**src/rtl/jcs_front_panel.sv**
```systemverilog
// jcs_front_panel: button-driven run/pause/step/load sequencer that gates the jcscpu clock on instruction boundaries
module jcs_front_panel #(
  parameter int DEBOUNCE_CYCLES = 3,
  parameter bit AUTORUN = 1'b1
) (
  input  logic        sclk,
  input  logic        reset,
  input  logic        btn_run,
  input  logic        btn_step,
  input  logic        btn_load,
  input  logic [15:0] sw,
  input  logic        halt,
  input  logic        stp_first,
  input  logic        cpu_quiet,
  output logic        cpu_clk_en,
  output logic [7:0]  ld_bus,
  output logic        ld_mar_s,
  output logic        ld_ram_s,
  output logic [1:0]  mode,
  output logic [15:0] instr_count
);
  localparam int CW = $clog2(DEBOUNCE_CYCLES + 1);
  typedef enum logic [3:0] {
    RUN, STOPPING, STEPPING, PAUSED, LD_MAR, LD_MAR_HOLD, LD_DATA, LD_DATA_HOLD, HALTED
  } state_t;
  state_t state, state_n;
  logic [2:0] btn, sync1, sync2, deb, ev;
  logic [CW-1:0] cnt [3];
  logic armed, boundary, ret_halt, active, stopping, run_ev, step_ev, load_ev;
  assign btn = {btn_load, btn_step, btn_run};
  assign run_ev = ev[0];
  assign step_ev = ev[1];
  assign load_ev = ev[2];
  // two-flop synchronizer for the raw buttons
  always_ff @(posedge sclk) begin
    sync1 <= reset ? 3'b000 : btn;
    sync2 <= reset ? 3'b000 : sync1;
  end
  // debounce each button and emit a one-cycle event on an accepted rising level
  always_ff @(posedge sclk) begin
    for (int i = 0; i < 3; i++) begin
      if (reset) begin
        cnt[i] <= '0;
        deb[i] <= 1'b0;
        ev[i]  <= 1'b0;
      end else if (sync2[i] != deb[i] && cnt[i] == CW'(DEBOUNCE_CYCLES - 1)) begin
        cnt[i] <= '0;
        deb[i] <= sync2[i];
        ev[i]  <= sync2[i];
      end else begin
        cnt[i] <= (sync2[i] != deb[i]) ? cnt[i] + 1'b1 : '0;
        ev[i]  <= 1'b0;
      end
    end
  end
  assign boundary = armed & stp_first & cpu_quiet;
  assign active = state == RUN || state == STOPPING || state == STEPPING;
  assign stopping = state == STOPPING || state == STEPPING;
  assign cpu_clk_en = ~reset & active & ~halt & ~(boundary & stopping);
  // arm once the CPU has left step 1, and count every boundary crossed
  always_ff @(posedge sclk) begin
    if (reset) begin
      armed <= 1'b0;
      instr_count <= '0;
    end else begin
      armed <= boundary ? 1'b0 : (~stp_first & cpu_clk_en) ? 1'b1 : armed;
      instr_count <= boundary ? instr_count + 1'b1 : instr_count;
    end
  end
  // state register; ret_halt remembers whether a load came from HALTED
  always_ff @(posedge sclk) begin
    if (reset) begin
      state <= AUTORUN ? RUN : PAUSED;
      ret_halt <= 1'b0;
    end else begin
      state <= state_n;
      ret_halt <= (state == HALTED) ? 1'b1 : (state == PAUSED) ? 1'b0 : ret_halt;
    end
  end
  // next-state and load-sequence outputs
  always_comb begin
    state_n = state;
    ld_bus = 8'h00;
    ld_mar_s = 1'b0;
    ld_ram_s = 1'b0;
    mode = 2'd0;
    case (state)
      RUN:          state_n = halt ? HALTED : run_ev ? STOPPING : RUN;
      STOPPING:     state_n = halt ? HALTED : boundary ? PAUSED : run_ev ? RUN : STOPPING;
      STEPPING:     state_n = halt ? HALTED : boundary ? PAUSED : STEPPING;
      PAUSED:       state_n = run_ev ? RUN : step_ev ? STEPPING : load_ev ? LD_MAR : PAUSED;
      LD_MAR:       state_n = LD_MAR_HOLD;
      LD_MAR_HOLD:  state_n = LD_DATA;
      LD_DATA:      state_n = LD_DATA_HOLD;
      LD_DATA_HOLD: state_n = ret_halt ? HALTED : PAUSED;
      HALTED:       state_n = load_ev ? LD_MAR : HALTED;
      default:      state_n = AUTORUN ? RUN : PAUSED;
    endcase
    if (!reset) begin
      ld_bus = (state == LD_MAR || state == LD_MAR_HOLD) ? sw[15:8] :
               (state == LD_DATA || state == LD_DATA_HOLD) ? sw[7:0] : 8'h00;
      ld_mar_s = state == LD_MAR;
      ld_ram_s = state == LD_DATA;
    end
    mode = (state == PAUSED) ? 2'd1 : (state == HALTED) ? 2'd3 :
           (state == LD_MAR || state == LD_MAR_HOLD || state == LD_DATA || state == LD_DATA_HOLD) ? 2'd2 : 2'd0;
  end
endmodule

```
**config.mk**
```make
export PLATFORM = ihp-sg13g2
export DESIGN_NAME = jcs_front_panel
export DESIGN_NICKNAME = d
export VERILOG_FILES = /design/src/rtl/jcs_front_panel.sv
export SDC_FILE = /design/constraint.sdc
export NUM_CORES = 1
export LEC_CHECK = 0
export ABC_AREA = 1
export BUFFER_PORTS_ARGS = -buffer_cell sg13g2_buf_1
export CAP_MARGIN = 5
export CORE_MARGIN = 22
export CORE_UTILIZATION = 35
export CTS_CLUSTER_SIZE = 8
export DETAILED_ROUTE_END_ITERATION = 10
export PLACE_DENSITY_LB_ADDON = 0.25
export SETUP_SLACK_MARGIN = 0.3
export SYNTH_ARGS = -nofsm -noshare
export SYNTH_HDL_FRONTEND = slang
export SYNTH_SLANG_ARGS = --single-unit
```
**constraint.sdc**
```tcl
create_clock -name sclk -period 3.5 [get_ports sclk]
set_input_delay 0.35 -clock sclk [delete_from_list [all_inputs] [get_ports sclk]]
set_output_delay 0.35 -clock sclk [all_outputs]
set_load 0.05 [all_outputs]
```
Word level (Yosys, flattened, before mapping)
Memories as Yosys holds them, arrays and structs flattened.
Index checks and enable logic that the tools add are counted.
- add/sub/neg operators: 4
- equal/unequal tests: 14
- muxes and demuxes: 52
- bitwise logic cells: 20
- reductions and logical operators: 16
- operator list (operator ; count):
    $pmux 4 s9 ; 1
    $mux 1 ; 27
    $mux 2 ; 13
    $mux 8 ; 3
    $mux 4 ; 5
    $add 16x1->16 const B ; 1
    $eq 4x3->1 const B ; 4
    $mux 3 ; 3
    $eq 4x2->1 const B ; 2
    $reduce_or 2->1 ; 4
    $and 1x1->1 ; 7
    $logic_or 1x1->1 ; 7
    $not 1->1 ; 7
    $add 2x1->2 const B ; 3
    $eq 2x2->1 const B ; 3
    $or 1x1->1 ; 6
    $eq 4x1->1 const B ; 1
    $eq 4x4->1 const B ; 1
    $logic_not 4->1 ; 1
    $logic_and 1x1->1 ; 3
    $ne 1x1->1 ; 3
    $reduce_bool 2->1 ; 1
- register bits: 34
- bits in writable memories: 6
- input bits: 24
- output and inout port bits: 29
- word-level logic and storage cells: 119
- memories kept: 1
- memory list (memory ; depth ; width ; read ports ; clocked after memory_dff ; wr ports ; RTL line ; source):
    cnt ; 3 ; 2 ; 3 ; 0 ; 3 ; 28 ; logic [CW-1:0] cnt [3];

Logic depth before layout (Yosys ltp)
Gate-level depths: netlist (run 1).
- depth after elaboration: 7
- gate-level depth with buffers: 9
- gate-level depth less buffers: 9

Worst setup path after synthesis (run 1)
No wires, ideal clock.
- kind: reg2reg
- start point: register instr_count[0]
- end point: register instr_count[13]
- setup time: 0.130 ns
- data arrival time: 1.397 ns
- required time: 3.370 ns
- setup slack: 1.973 ns
- cell stages (with the launch flop): 10
- path buffers: 0
- clock period less this slack: 1.527 ns
- cells stage by stage: dfrbpq_1 > nand3_1 > nor2_2 > nand4_1 > nor3_2 > nand4_1 > nor2_1 > and2_1 > nor2_1 > nor3_1
- longest elaborated chain between the ends: 1
- ends and longest elaborated chain (what ; RTL line ; source):
    start, declared ; 20 ; output logic [15:0] instr_count
    start signal, assigned ; 67 ; instr_count <= boundary ? instr_count + 1'b1 : instr_count;
    $add 16x1->16 ; 67 ;
No other way between the ends.
A chain may end at the register's enable or synchronous reset.

Worst setup path after layout (run 1)
- start point: register state[3]
- end point: output port ld_bus[2]
- longest elaborated chain between the ends: 5
- elaborated cells between the ends (all ways): 9
- classes of those cells: eq/ne (4); mux (3); reduce/logical (2)
- ends and longest elaborated chain (what ; RTL line ; source):
    start, declared ; 26 ; state_t state, state_n;
    start signal, assigned ; 73 ; state <= AUTORUN ? RUN : PAUSED;
    start signal, assigned ; 76 ; state <= state_n;
    $eq 4x3->1 ; 101 ; (state == LD_DATA || state == LD_DATA_HOLD) ? sw[7:0] : 8'h00;
    $logic_or 1x1->1 ; 101 ;
    $mux 8 ; 101 ;
    $mux 8 (*) ; 100 ; ld_bus = (state == LD_MAR || state == LD_MAR_HOLD) ? sw[15:8] :
    $mux 8 (*) ; 99 ; if (!reset) begin
    end, declared ; 16 ; output logic [7:0] ld_bus,
Every way passes the cells marked *; elsewhere a longest branch is shown, timed or not.

==> metrics.csv, run 1 <==
stage,metric,value,unit
run_status,outcome,completed,
clock_tree,clkTransAtPathRegs,40,ps
cells_and_area,final_area,0.00425,mm^2
power,p_switching,124,uW
die,rows,25,
timing,relSlewSlack,90.6,%
detailed_routing,vias_per_cell,5.09,
clock_tree,clkLatencyLatePin,230,ps
detailed_routing,postRouteAntennaNets,0,
synthesis,syn_inst,218,
worst_setup_path,critPathCaptureType,output port,
placement,placed_area,0.00412,mm^2
global_routing,grt_util_all_layers,4.72,%
die,start_util,36.9,%
detailed_routing,route.detailed.drc,0,
worst_setup_path,cp_max_fo,8,
synthesis,synth-simple-area-share,26.9,%
detailed_routing,vias,1639,
die,die_w,143,um
timing,rsz0062_at_grt,no,
synthesis,synth_comb_area_leader,simple AND/OR/NAND/NOR gates,
clock_tree,clock_sinks,40,
power,p_per_area,201,mW/mm^2
power,internal_power,729,uW
die,coreArea,0.00930,mm^2
power,vdd_drop_max,1.90,mV
global_routing,grtUsagemetal3,7.20,%
power,seqPwrFrac,73.5,%
synthesis,synth_compound_area_share,8.67,%
global_routing,overflow,0,
cells_and_area,nFillCells,590,
worst_setup_path,cp-start-kind,register,
cells_and_area,drive_gt1_share,3.73,%
cells_and_area,insertedDiodeCount,0,
global_routing,grt_max_degree,9,
clock_tree,cts.path.max_buffers,2,
detailed_routing,drtIter0Drc,90,
clock_tree,cts_tree,done,
global_routing,grt_util_metal4,0,%
timing,final.setup.tns,0,ps
timing,setup-violations-final,0,
detailed_routing,first_pass_iters,4,
cells_and_area,area_delta_synth_final,23.9,%
synthesis,synth-seq-cells,40,
clock_tree,h-tree-depth,3,
worst_setup_path,startpoint,state[3],
placement,hpwl,5.28,mm
timing,worst_pin_slew,235,ps
timing,timing.fmax,586,MHz
die,die_h,143,um
die,io_pins,53,
timing,finalHoldViolations,0,
die,tap-cell-count,0,
worst_setup_path,required,3150,ps
power,p_sw_share,14.5,%
clock_tree,cts-root-buf,buf_4,
timing,fin_crit_sh,48.8,%
synthesis,yosys.area_share.xor_xnor,1.27,%
global_routing,grt_pass1_vias,1676,
synthesis,ys_seq_area_share,57.2,%
worst_setup_path,worstSetupPathType,register to output port,
synthesis,synth_warnings,1,
placement,gp_congestion,0.527,
timing,drv_fanout,0,
clock_tree,cts_buffers,9,
clock_tree,hold_buffers,0,
timing,final.min_clock_period,1710,ps
worst_setup_path,reg2reg_from,armed,
clock_tree,ctsResizeCount,0,
worst_setup_path,crit_arrival,1360,ps
detailed_routing,routed_wirelength,6.51,mm
power,pwr-share-comb,4.0,%
synthesis,syn_area_per_cell,15.7,um^2
hold_path,hp-class,register to register,
timing,slew_violations,0,
flow_run,max_cap_viol_count,0,
global_routing,antenna_found_initial,0,
global_routing,gr-max-usage-layer,Metal2,
clock_tree,cts_setup_buffers,0,
power,p_leak,322,nW
synthesis,netlist_area,0.00343,mm^2
hold_path,min_from,cnt[0][0],
power,clkPwrFrac,22.5,%
global_routing,grt_pass1_wl,10.2,mm
placement,io_buffers,52,
synthesis,yosysUniqueCellTypes,21,
detailed_routing,wire_per_inst,20.2,um
die,die-area,0.0204,mm^2
cells_and_area,nets,348,
synthesis,muxShareOfSynthArea,0,%
global_routing,grt_use_metal2,12.3,%
timing,fin_skew,2.56,ps
[area by class of cell]
cell class              count  area [um^2]  share of cell area (%)
flip-flops and latches     40         1960                    46.1
multi-input cells         142         1260                    29.7
inverters                  31          169                    3.97
tie cells                  40          290                    6.83
repair buffers             60          435                    10.3
clock buffers               9          131                    3.08
[layout by cell type, fill, tap and decap left out]
master,synthesis,routed
buf_1,4,60
and2_1,1,1
buf_4,0,9
dfrbpq_1,40,40
nor3_2,2,2
nor4_1,7,7
nand2_1,18,18
a21oi_1,11,11
nand3_1,7,7
and3_1,1,1
nand2b_1,1,1
nor2_1,35,35
inv_1,31,31
a22oi_1,9,9
nor3_1,22,22
xor2_1,2,2
o21ai_1,11,11
nand4_1,3,3
nor2_2,1,1
tiehi,1,40
xnor2_1,1,1
nor2b_1,10,10
[worst paths after layout]
kind | endpoint | slack, ps | cells after the start
hold reg to reg | cnt[0][0] | 260 | 1
hold / removal | cnt[0][0] | 260 | 1
setup reg to reg | instr_count[15] | 1940 | 9
setup / recovery | ld_bus[2] | 1790 | 7
[logic make-up after synthesis]
group	after synthesis
AOI/OAI and AO/OA	31
buffers and inverters	35
and+or+nand+nor	108
other	1
xor gates and xnor gates	3
DFF	40
[per-layer routing]
metal   vias up  wire length (um)
Metal5        -                 0
Metal1      926                 -
Metal2      705              3710
Metal3        8              2740
Metal4        0                64
[cells in the mapped netlist, drive strengths merged]
cell | n | area, um^2
dfrbpq | 40 | 1960
nor2 | 36 | 265
inv | 31 | 169
nor3 | 24 | 232
nand2 | 18 | 131
a21oi | 11 | 99.8
o21ai | 11 | 99.8
nor2b | 10 | 90.7
a22oi | 9 | 97.6
nand3 | 7 | 63.5
nor4 | 7 | 76.2
buf | 4 | 29.0
nand4 | 3 | 32.7
xor2 | 2 | 29.0
and2 | 1 | 9.07
and3 | 1 | 12.7
nand2b | 1 | 9.07
tiehi | 1 | 7.26
xnor2 | 1 | 14.5
[state kept, by name, summed over array words and instances, names as in the netlist]
signal and count:
armed 1, sync2 3, ev 3, ret_halt 1, deb 3, cnt 6
sync1 3, instr_count 16, state 4
[power groups by stage]
stage | sequential, mW | combinational (mW) | clock (mW)
floorplan | 0.634 | 0.0217 | 0
CTS | 0.627 | 0.0344 | 0.201
detailed placement | 0.634 | 0.0342 | 0
finish | 0.627 | 0.0345 | 0.192
global placement | 0.634 | 0.0339 | 0
global route | 0.627 | 0.0395 | 0.218
[worst max-delay path: stages, from the launching register on]
cell,delay (ps)
dfrbpq_1,190
inv_1,50
nand2_1,170
nor2b_1,120
buf_1,200
a22oi_1,120
nor2_1,70
buf_1,220
[stage by stage]
step / power (mW) / worst slack, ps / utilization [%] / cells / hold WS [ps]
6_report: 0.853 / 1790 / 45.7 / 322 / 259
5_1_grt: 0.884 / 1600 / 45.7 / 322 / 241
4_1_cts: 0.862 / 1780 / 45.7 / 322 / 253
3_5_place_dp: 0.669 / 1660 / 44.3 / 313 / 247
3_3_place_gp: 0.668 / 1760 / 44.3 / 313 / 246
2_1_floorplan: 0.656 / 1970 / - / 257 / 234
Note: power is estimated with default switching activity, not from simulation.
==> inputs of run 2 (changes only) <==
clock period = 1.7 ns   (was 3.5 ns; I/O delays follow)
==> run 2 against run 1 <==
  * Die area is the same
  * Final cell count rose by 11%
  * Via count increased by 6.4%
  * Clock skew increased by 6.0 ps
  * Total power rose by 110%
  * Final area rose by 8.6%
  * Combinational power grew 120%
  * Utilization up 3.9 points
  * Register-to-register slack worse by 1600 ps
  * Sequential power increased by 110%
  * Non-clock buffer count up 27
  * Largest power group unchanged
  * Highest routed layer unchanged
==> metrics.csv, run 2 (synthesized netlist as in run 1, its figures left out) <==
stage,metric,value,unit
run_status,outcome,completed,
worst_setup_path,slowest_delay,200,ps
power,p_leak,305,nW
hold_path,hp-class,input port to register,
cells_and_area,final_common_cell,buf_1,
cells_and_area,largest_reg_flops,16,
die,die_h,143,um
die,io_pins,53,
power,clkPwrFrac,25.2,%
power,vdd_drop_max,3.31,mV
timing,fin_crit_sh,81.6,%
clock_tree,hold_buffers,0,
power,p_sw_share,15.0,%
detailed_routing,routed_wirelength,7.25,mm
timing,fin_ws,314,ps
die,die-area,0.0204,mm^2
timing,worst_pin_slew,238,ps
power,p_switching,274,uW
timing,drv_fanout,0,
global_routing,grt_util_all_layers,5.10,%
timing,slew_violations,0,
worst_setup_path,crit_path_top_delay_cell,dfrbpq_2,
worst_setup_path,reg2regPathDepth,14,
cells_and_area,nets,375,
power,seqPwrFrac,70.7,%
clock_tree,cts_buffers,9,
global_routing,grt_pass1_vias,1806,
global_routing,grt_pass1_wl,11.2,mm
detailed_routing,vias_per_cell,4.90,
clock_tree,clock_sinks,40,
detailed_routing,first_pass_iters,4,
global_routing,grt_max_degree,9,
worst_setup_path,cp_common_cell,buf_1,
worst_setup_path,path_depth,14,
worst_setup_path,crit_buf_inv,8,
global_routing,antenna_found_initial,0,
power,internal_power,1.55,mW
detailed_routing,route.detailed.drc,0,
worst_setup_path,critPathCaptureType,register,
clock_tree,cts.path.max_buffers,2,
detailed_routing,drtIter0Drc,121,
die,start_util,36.9,%
clock_tree,clkTransAtPathRegs,40,ps
worst_setup_path,required,1800,ps
power,pwr-share-comb,4.1,%
global_routing,overflow,0,
detailed_routing,vias,1744,
clock_tree,clkLatencyLatePin,230,ps
cells_and_area,largest_register,instr_count,
worst_setup_path,crit_chain,"nand3_1, nor2_2, nand4_1, buf_1, buf_1, buf_1, buf_1, buf_1, buf_1, buf_1, buf_2, nor2_2, nor2_1, nor3_1",
cells_and_area,insertedDiodeCount,0,
timing,finalHoldViolations,0,
timing,relSlewSlack,90.5,%
worst_setup_path,cp_top_family,buffers and inverters,
cells_and_area,area_delta_synth_final,34.6,%
timing,setup-violations-final,0,
placement,io_buffers,52,
timing,fin_skew,8.52,ps
clock_tree,h-tree-depth,3,
hold_path,hold_depth,2,
power,p_per_area,395,mW/mm^2
timing,final.min_clock_period,1390,ps
detailed_routing,wire_per_inst,20.4,um
clock_tree,cts-root-buf,buf_4,
clock_tree,cts_tree,done,
cells_and_area,drive_gt1_share,11.8,%
timing,timing.fmax,721,MHz
flow_run,max_cap_viol_count,0,
cells_and_area,nFillCells,577,
die,die_w,143,um
die,coreArea,0.00930,mm^2
worst_setup_path,crit_arrival,1490,ps
cells_and_area,layout_common_cells,"buf_1, tiehi, dfrbpq_1",
die,tap-cell-count,0,
placement,hpwl,5.57,mm
timing,final.setup.tns,0,ps
worst_setup_path,cp-start-kind,register,
timing,rsz0062_at_grt,yes,
placement,gp_congestion,0.527,
worst_setup_path,worstSetupPathType,register to register,
detailed_routing,postRouteAntennaNets,0,
die,rows,25,
cells_and_area,largestRegisters,"instr_count: 16 flops, cnt: 6 flops, state: 4 flops",
worst_setup_path,cp_max_fo,4,
placement,preCtsSetupSlack,56.0,ps
==> run 2: cell count changes in the layout (fill, tap and decap cells not counted), sizes merged <==
cell	delta
buf	+34
==> run 2: cell type report <==
class                           count  area (um^2)  area share, %
Clock buffer                       16          181           3.93
Inverter                           31          169           3.66
Multi-Input combinational cell    142         1300           28.2
Sequential cell                    40         1970           42.6
Tie cell                           40          290           6.29
Timing Repair Buffer               87          704           15.3
==> run 2: worst register-to-register path, stage by stage, from the launching register on <==
cell and delay, ps:
dfrbpq_2 200, nand3_1 100, nor2_2 90, nand4_1 140, buf_1 100, buf_1 60, buf_1 60, buf_1 60
buf_1 70, buf_1 70, buf_1 60, buf_2 80, nor2_2 60, nor2_1 40, nor3_1 70
==> run 2: worst paths after layout <==
path | startpoint | endpoint | slack [ps]
max | instr_count[1] | instr_count[7] | 310
min | btn_run | sync1[0] | 80
max reg2reg | instr_count[1] | instr_count[7] | 310
min reg2reg | cnt[2][0] | cnt[2][0] | 260
==> run 2: layer usage <==
layer / global-route usage [%] / wire length [um] / vias to the layer above / share of wire, %
Metal1: - / - / 988 / -
Metal2: 12.9 / 4180 / 724 / 58
Metal3: 8.08 / 2920 / 32 / 40
Metal4: 0 / 155 / 0 / 2.1
Metal5: 0 / 0 / - / 0
==> run 2: power groups by stage <==
stage / clock [mW] / sequential (mW) / combinational, mW
finish: 0.459 / 1.29 / 0.0743
global route: 0.519 / 1.29 / 0.0847
CTS: 0.481 / 1.29 / 0.0726
detailed placement: 0 / 1.31 / 0.0699
global placement: 0 / 1.31 / 0.0695
floorplan: 0 / 1.31 / 0.0447
==> run 2: through the flow <==
stage                     power [mW]  instances  utilization (%)  cell area (um^2)  hold WS, ps
final                           1.82        356             49.6              4610         82.2
after global routing            1.89        356             49.6              4610         53.2
after CTS                       1.84        353             48.6              4520         66.1
after detailed placement        1.38        316             44.6              4140          248
after global placement          1.38        316             44.6              4140          246
after floorplan                 1.35        257                -              3720          234
==> run 2: timing repair <==
| item | CTS | global route |
|---|---|---|
| endpoints found under the setup margin | 15 | 18 |
| endpoints found under the hold margin | 0 | 0 |
| resized for setup | 17 | 15 |
| pin swaps | 6 | 3 |
| setup buffers | 21 | 3 |
| gates cloned | 0 | 0 |
==> inputs of run 3 (changes only) <==
clock period = 1.2 ns   (was 1.7 ns; I/O delays follow)
==> run 3 against run 2 <==
  * The flow now finishes with violations (negative setup slack)
  * Final cell count up 11%
  * Via count up 15%
  * Total power up 43%
  * Critical endpoint is now instr_count[14]
  * Critical path depth down 4
  * Die area unchanged
  * Clock skew down 3.1 ps
  * Clock-buffer cell count down 3
  * Hold slack worse by 48 ps
  * Sequential cell count unchanged
  * Combinational power up 120%
  * Setup slack worse by 440 ps
  * Largest power group unchanged
  * Critical path type unchanged
==> metrics.csv, run 3 (synthesized netlist as in run 1, its figures left out) <==
stage,metric,value,unit
run_status,outcome,"complete, but fails checks",
placement,io_buffers,52,
global_routing,grt_pass1_vias,1890,
clock_tree,h-tree-depth,3,
detailed_routing,vias,2013,
hold_path,hp-class,input port to register,
die,io_pins,53,
timing,drv_fanout,0,
detailed_routing,routed_wirelength,8.25,mm
cells_and_area,final_common_cell,buf_1,
timing,finalHoldViolations,0,
power,vdd_drop_max,3.87,mV
timing,relSlewSlack,90.5,%
detailed_routing,wl_metal3,2.89,mm
hold_path,hold_depth,2,
placement,hpwl,5.45,mm
cells_and_area,largest_reg_flops,16,
detailed_routing,first_pass_iters,4,
detailed_routing,drtIter0Drc,132,
timing,rsz0062_at_grt,yes,
cells_and_area,layout_common_cells,"buf_1, tiehi, dfrbpq_1",
timing,fin_crit_sh,111,%
detailed_routing,metal4_length,334,um
clock_tree,clock_sinks,40,
cells_and_area,final_area,0.00539,mm^2
global_routing,grt_util_all_layers,5.48,%
die,coreArea,0.00930,mm^2
worst_setup_path,crit_chain,"nand3_1, nor2_2, nand4_1, nor3_2, nand4_1, buf_2, nor3_2, buf_2, o21ai_1, nor2b_1",
global_routing,overflow,0,
flow_run,max_cap_viol_count,0,
timing,slew_violations,0,
timing,final.min_clock_period,1330,ps
worst_setup_path,crit_arrival,1440,ps
die,start_util,36.9,%
detailed_routing,postRouteAntennaNets,0,
cells_and_area,largestRegisters,"instr_count: 16 flops, cnt: 6 flops, state: 4 flops",
power,p_per_area,485,mW/mm^2
timing,fin_skew,5.38,ps
detailed_routing,wire_per_inst,20.9,um
worst_setup_path,crit_path_top_delay_cell,dfrbpq_1,
detailed_routing,vias_per_cell,5.11,
clock_tree,cts.path.max_buffers,2,
global_routing,grt_pass1_wl,12.1,mm
cells_and_area,drive_gt1_share,27.7,%
cells_and_area,insertedDiodeCount,0,
clock_tree,hold_buffers,0,
placement,placed_area,0.00430,mm^2
global_routing,antenna_found_initial,0,
detailed_routing,metal2_length,5.03,mm
worst_setup_path,cp-start-kind,register,
placement,gp_congestion,0.481,
cells_and_area,nets,416,
worst_setup_path,critPathCaptureType,register,
worst_setup_path,required,1310,ps
power,p_leak,281,nW
die,die-area,0.0204,mm^2
clock_tree,clkLatencyLatePin,230,ps
die,tap-cell-count,0,
die,die_h,143,um
worst_setup_path,cp_max_fo,3,
cells_and_area,largest_register,instr_count,
global_routing,grt_max_degree,9,
clock_tree,cts_buffers,9,
clock_tree,clkTransAtPathRegs,40,ps
worst_setup_path,worstSetupPathType,register to register,
clock_tree,cts-root-buf,buf_4,
die,die_w,143,um
worst_setup_path,reg2regPathDepth,10,
clock_tree,cts_tree,done,
timing,holdWs,34.4,ps
worst_setup_path,slowest_delay,190,ps
timing,fin_ws,-129,ps
timing,setup-violations-final,13,
timing,worst_pin_slew,239,ps
detailed_routing,route.detailed.drc,0,
die,rows,25,
cells_and_area,utilization,58.0,%
run_status,violations,negative setup slack,
timing,timing.fmax,753,MHz
cells_and_area,nFillCells,496,
cells_and_area,area_delta_synth_final,57.2,%
## run 3: power by group
group / internal, mW / total, mW / switching, mW
sequential: 1.82 / 1.83 / 0.00677
clock: 0.312 / 0.626 / 0.313
combinational: 0.0681 / 0.160 / 0.0923
## run 3: final cells by class
cell class	instances	area (um^2)	area share, %
Clock buffer	13	160	2.96
Tie cell	40	290	5.39
Multi-Input combinational cell	142	1490	27.6
Inverter	31	198	3.67
Timing Repair Buffer	128	1280	23.8
Sequential cell	40	1970	36.6
## run 3: worst max-delay path, delay by kind of cell (launching register included)
kind | cells | cell delay, ps
buffers and inverters | 2 | 230
flip-flops | 1 | 190
AND/OR/NAND/NOR | 7 | 730
AO/OA/AOI/OAI | 1 | 50
## run 3: timing repair
action / CTS / global route
gates resized for setup: 80 / 30
endpoints found under the setup margin: 29 / 32
gates cloned: 0 / 0
setup buffers: 39 / 15
pin swaps: 17 / 19
## run 3: path summary, 6_finish.rpt
check | end | startpoint | slack (ps)
worst max-delay path | instr_count[14] | armed | -130
worst min-delay path | sync1[0] | btn_run | 30
worst max register to register | instr_count[14] | armed | -130
worst min register to register | cnt[2][0] | cnt[2][0] | 250
## run 3: metal layers
layer / up-vias / GRT usage, % / part of all wire, %
Metal1: 1071 / - / -
Metal2: 883 / 15.8 / 61
Metal3: 59 / 6.88 / 35
Metal4: 0 / 0.445 / 4.1
Metal5: - / 0 / 0
## run 3: stage by stage
| step | setup WS (ps) | cells | setup TNS, ps | total power [mW] |
|---|---|---|---|---|
| 6_report | -129 | 394 | -727 | 2.62 |
| 2_1_floorplan | -222 | 257 | -822 | 1.92 |
| 5_1_grt | -238 | 394 | -2540 | 2.70 |
| 4_1_cts | -98.0 | 379 | -411 | 2.62 |
| 3_5_place_dp | -149 | 327 | -545 | 1.96 |
| 3_3_place_gp | -64.7 | 327 | -213 | 1.96 |
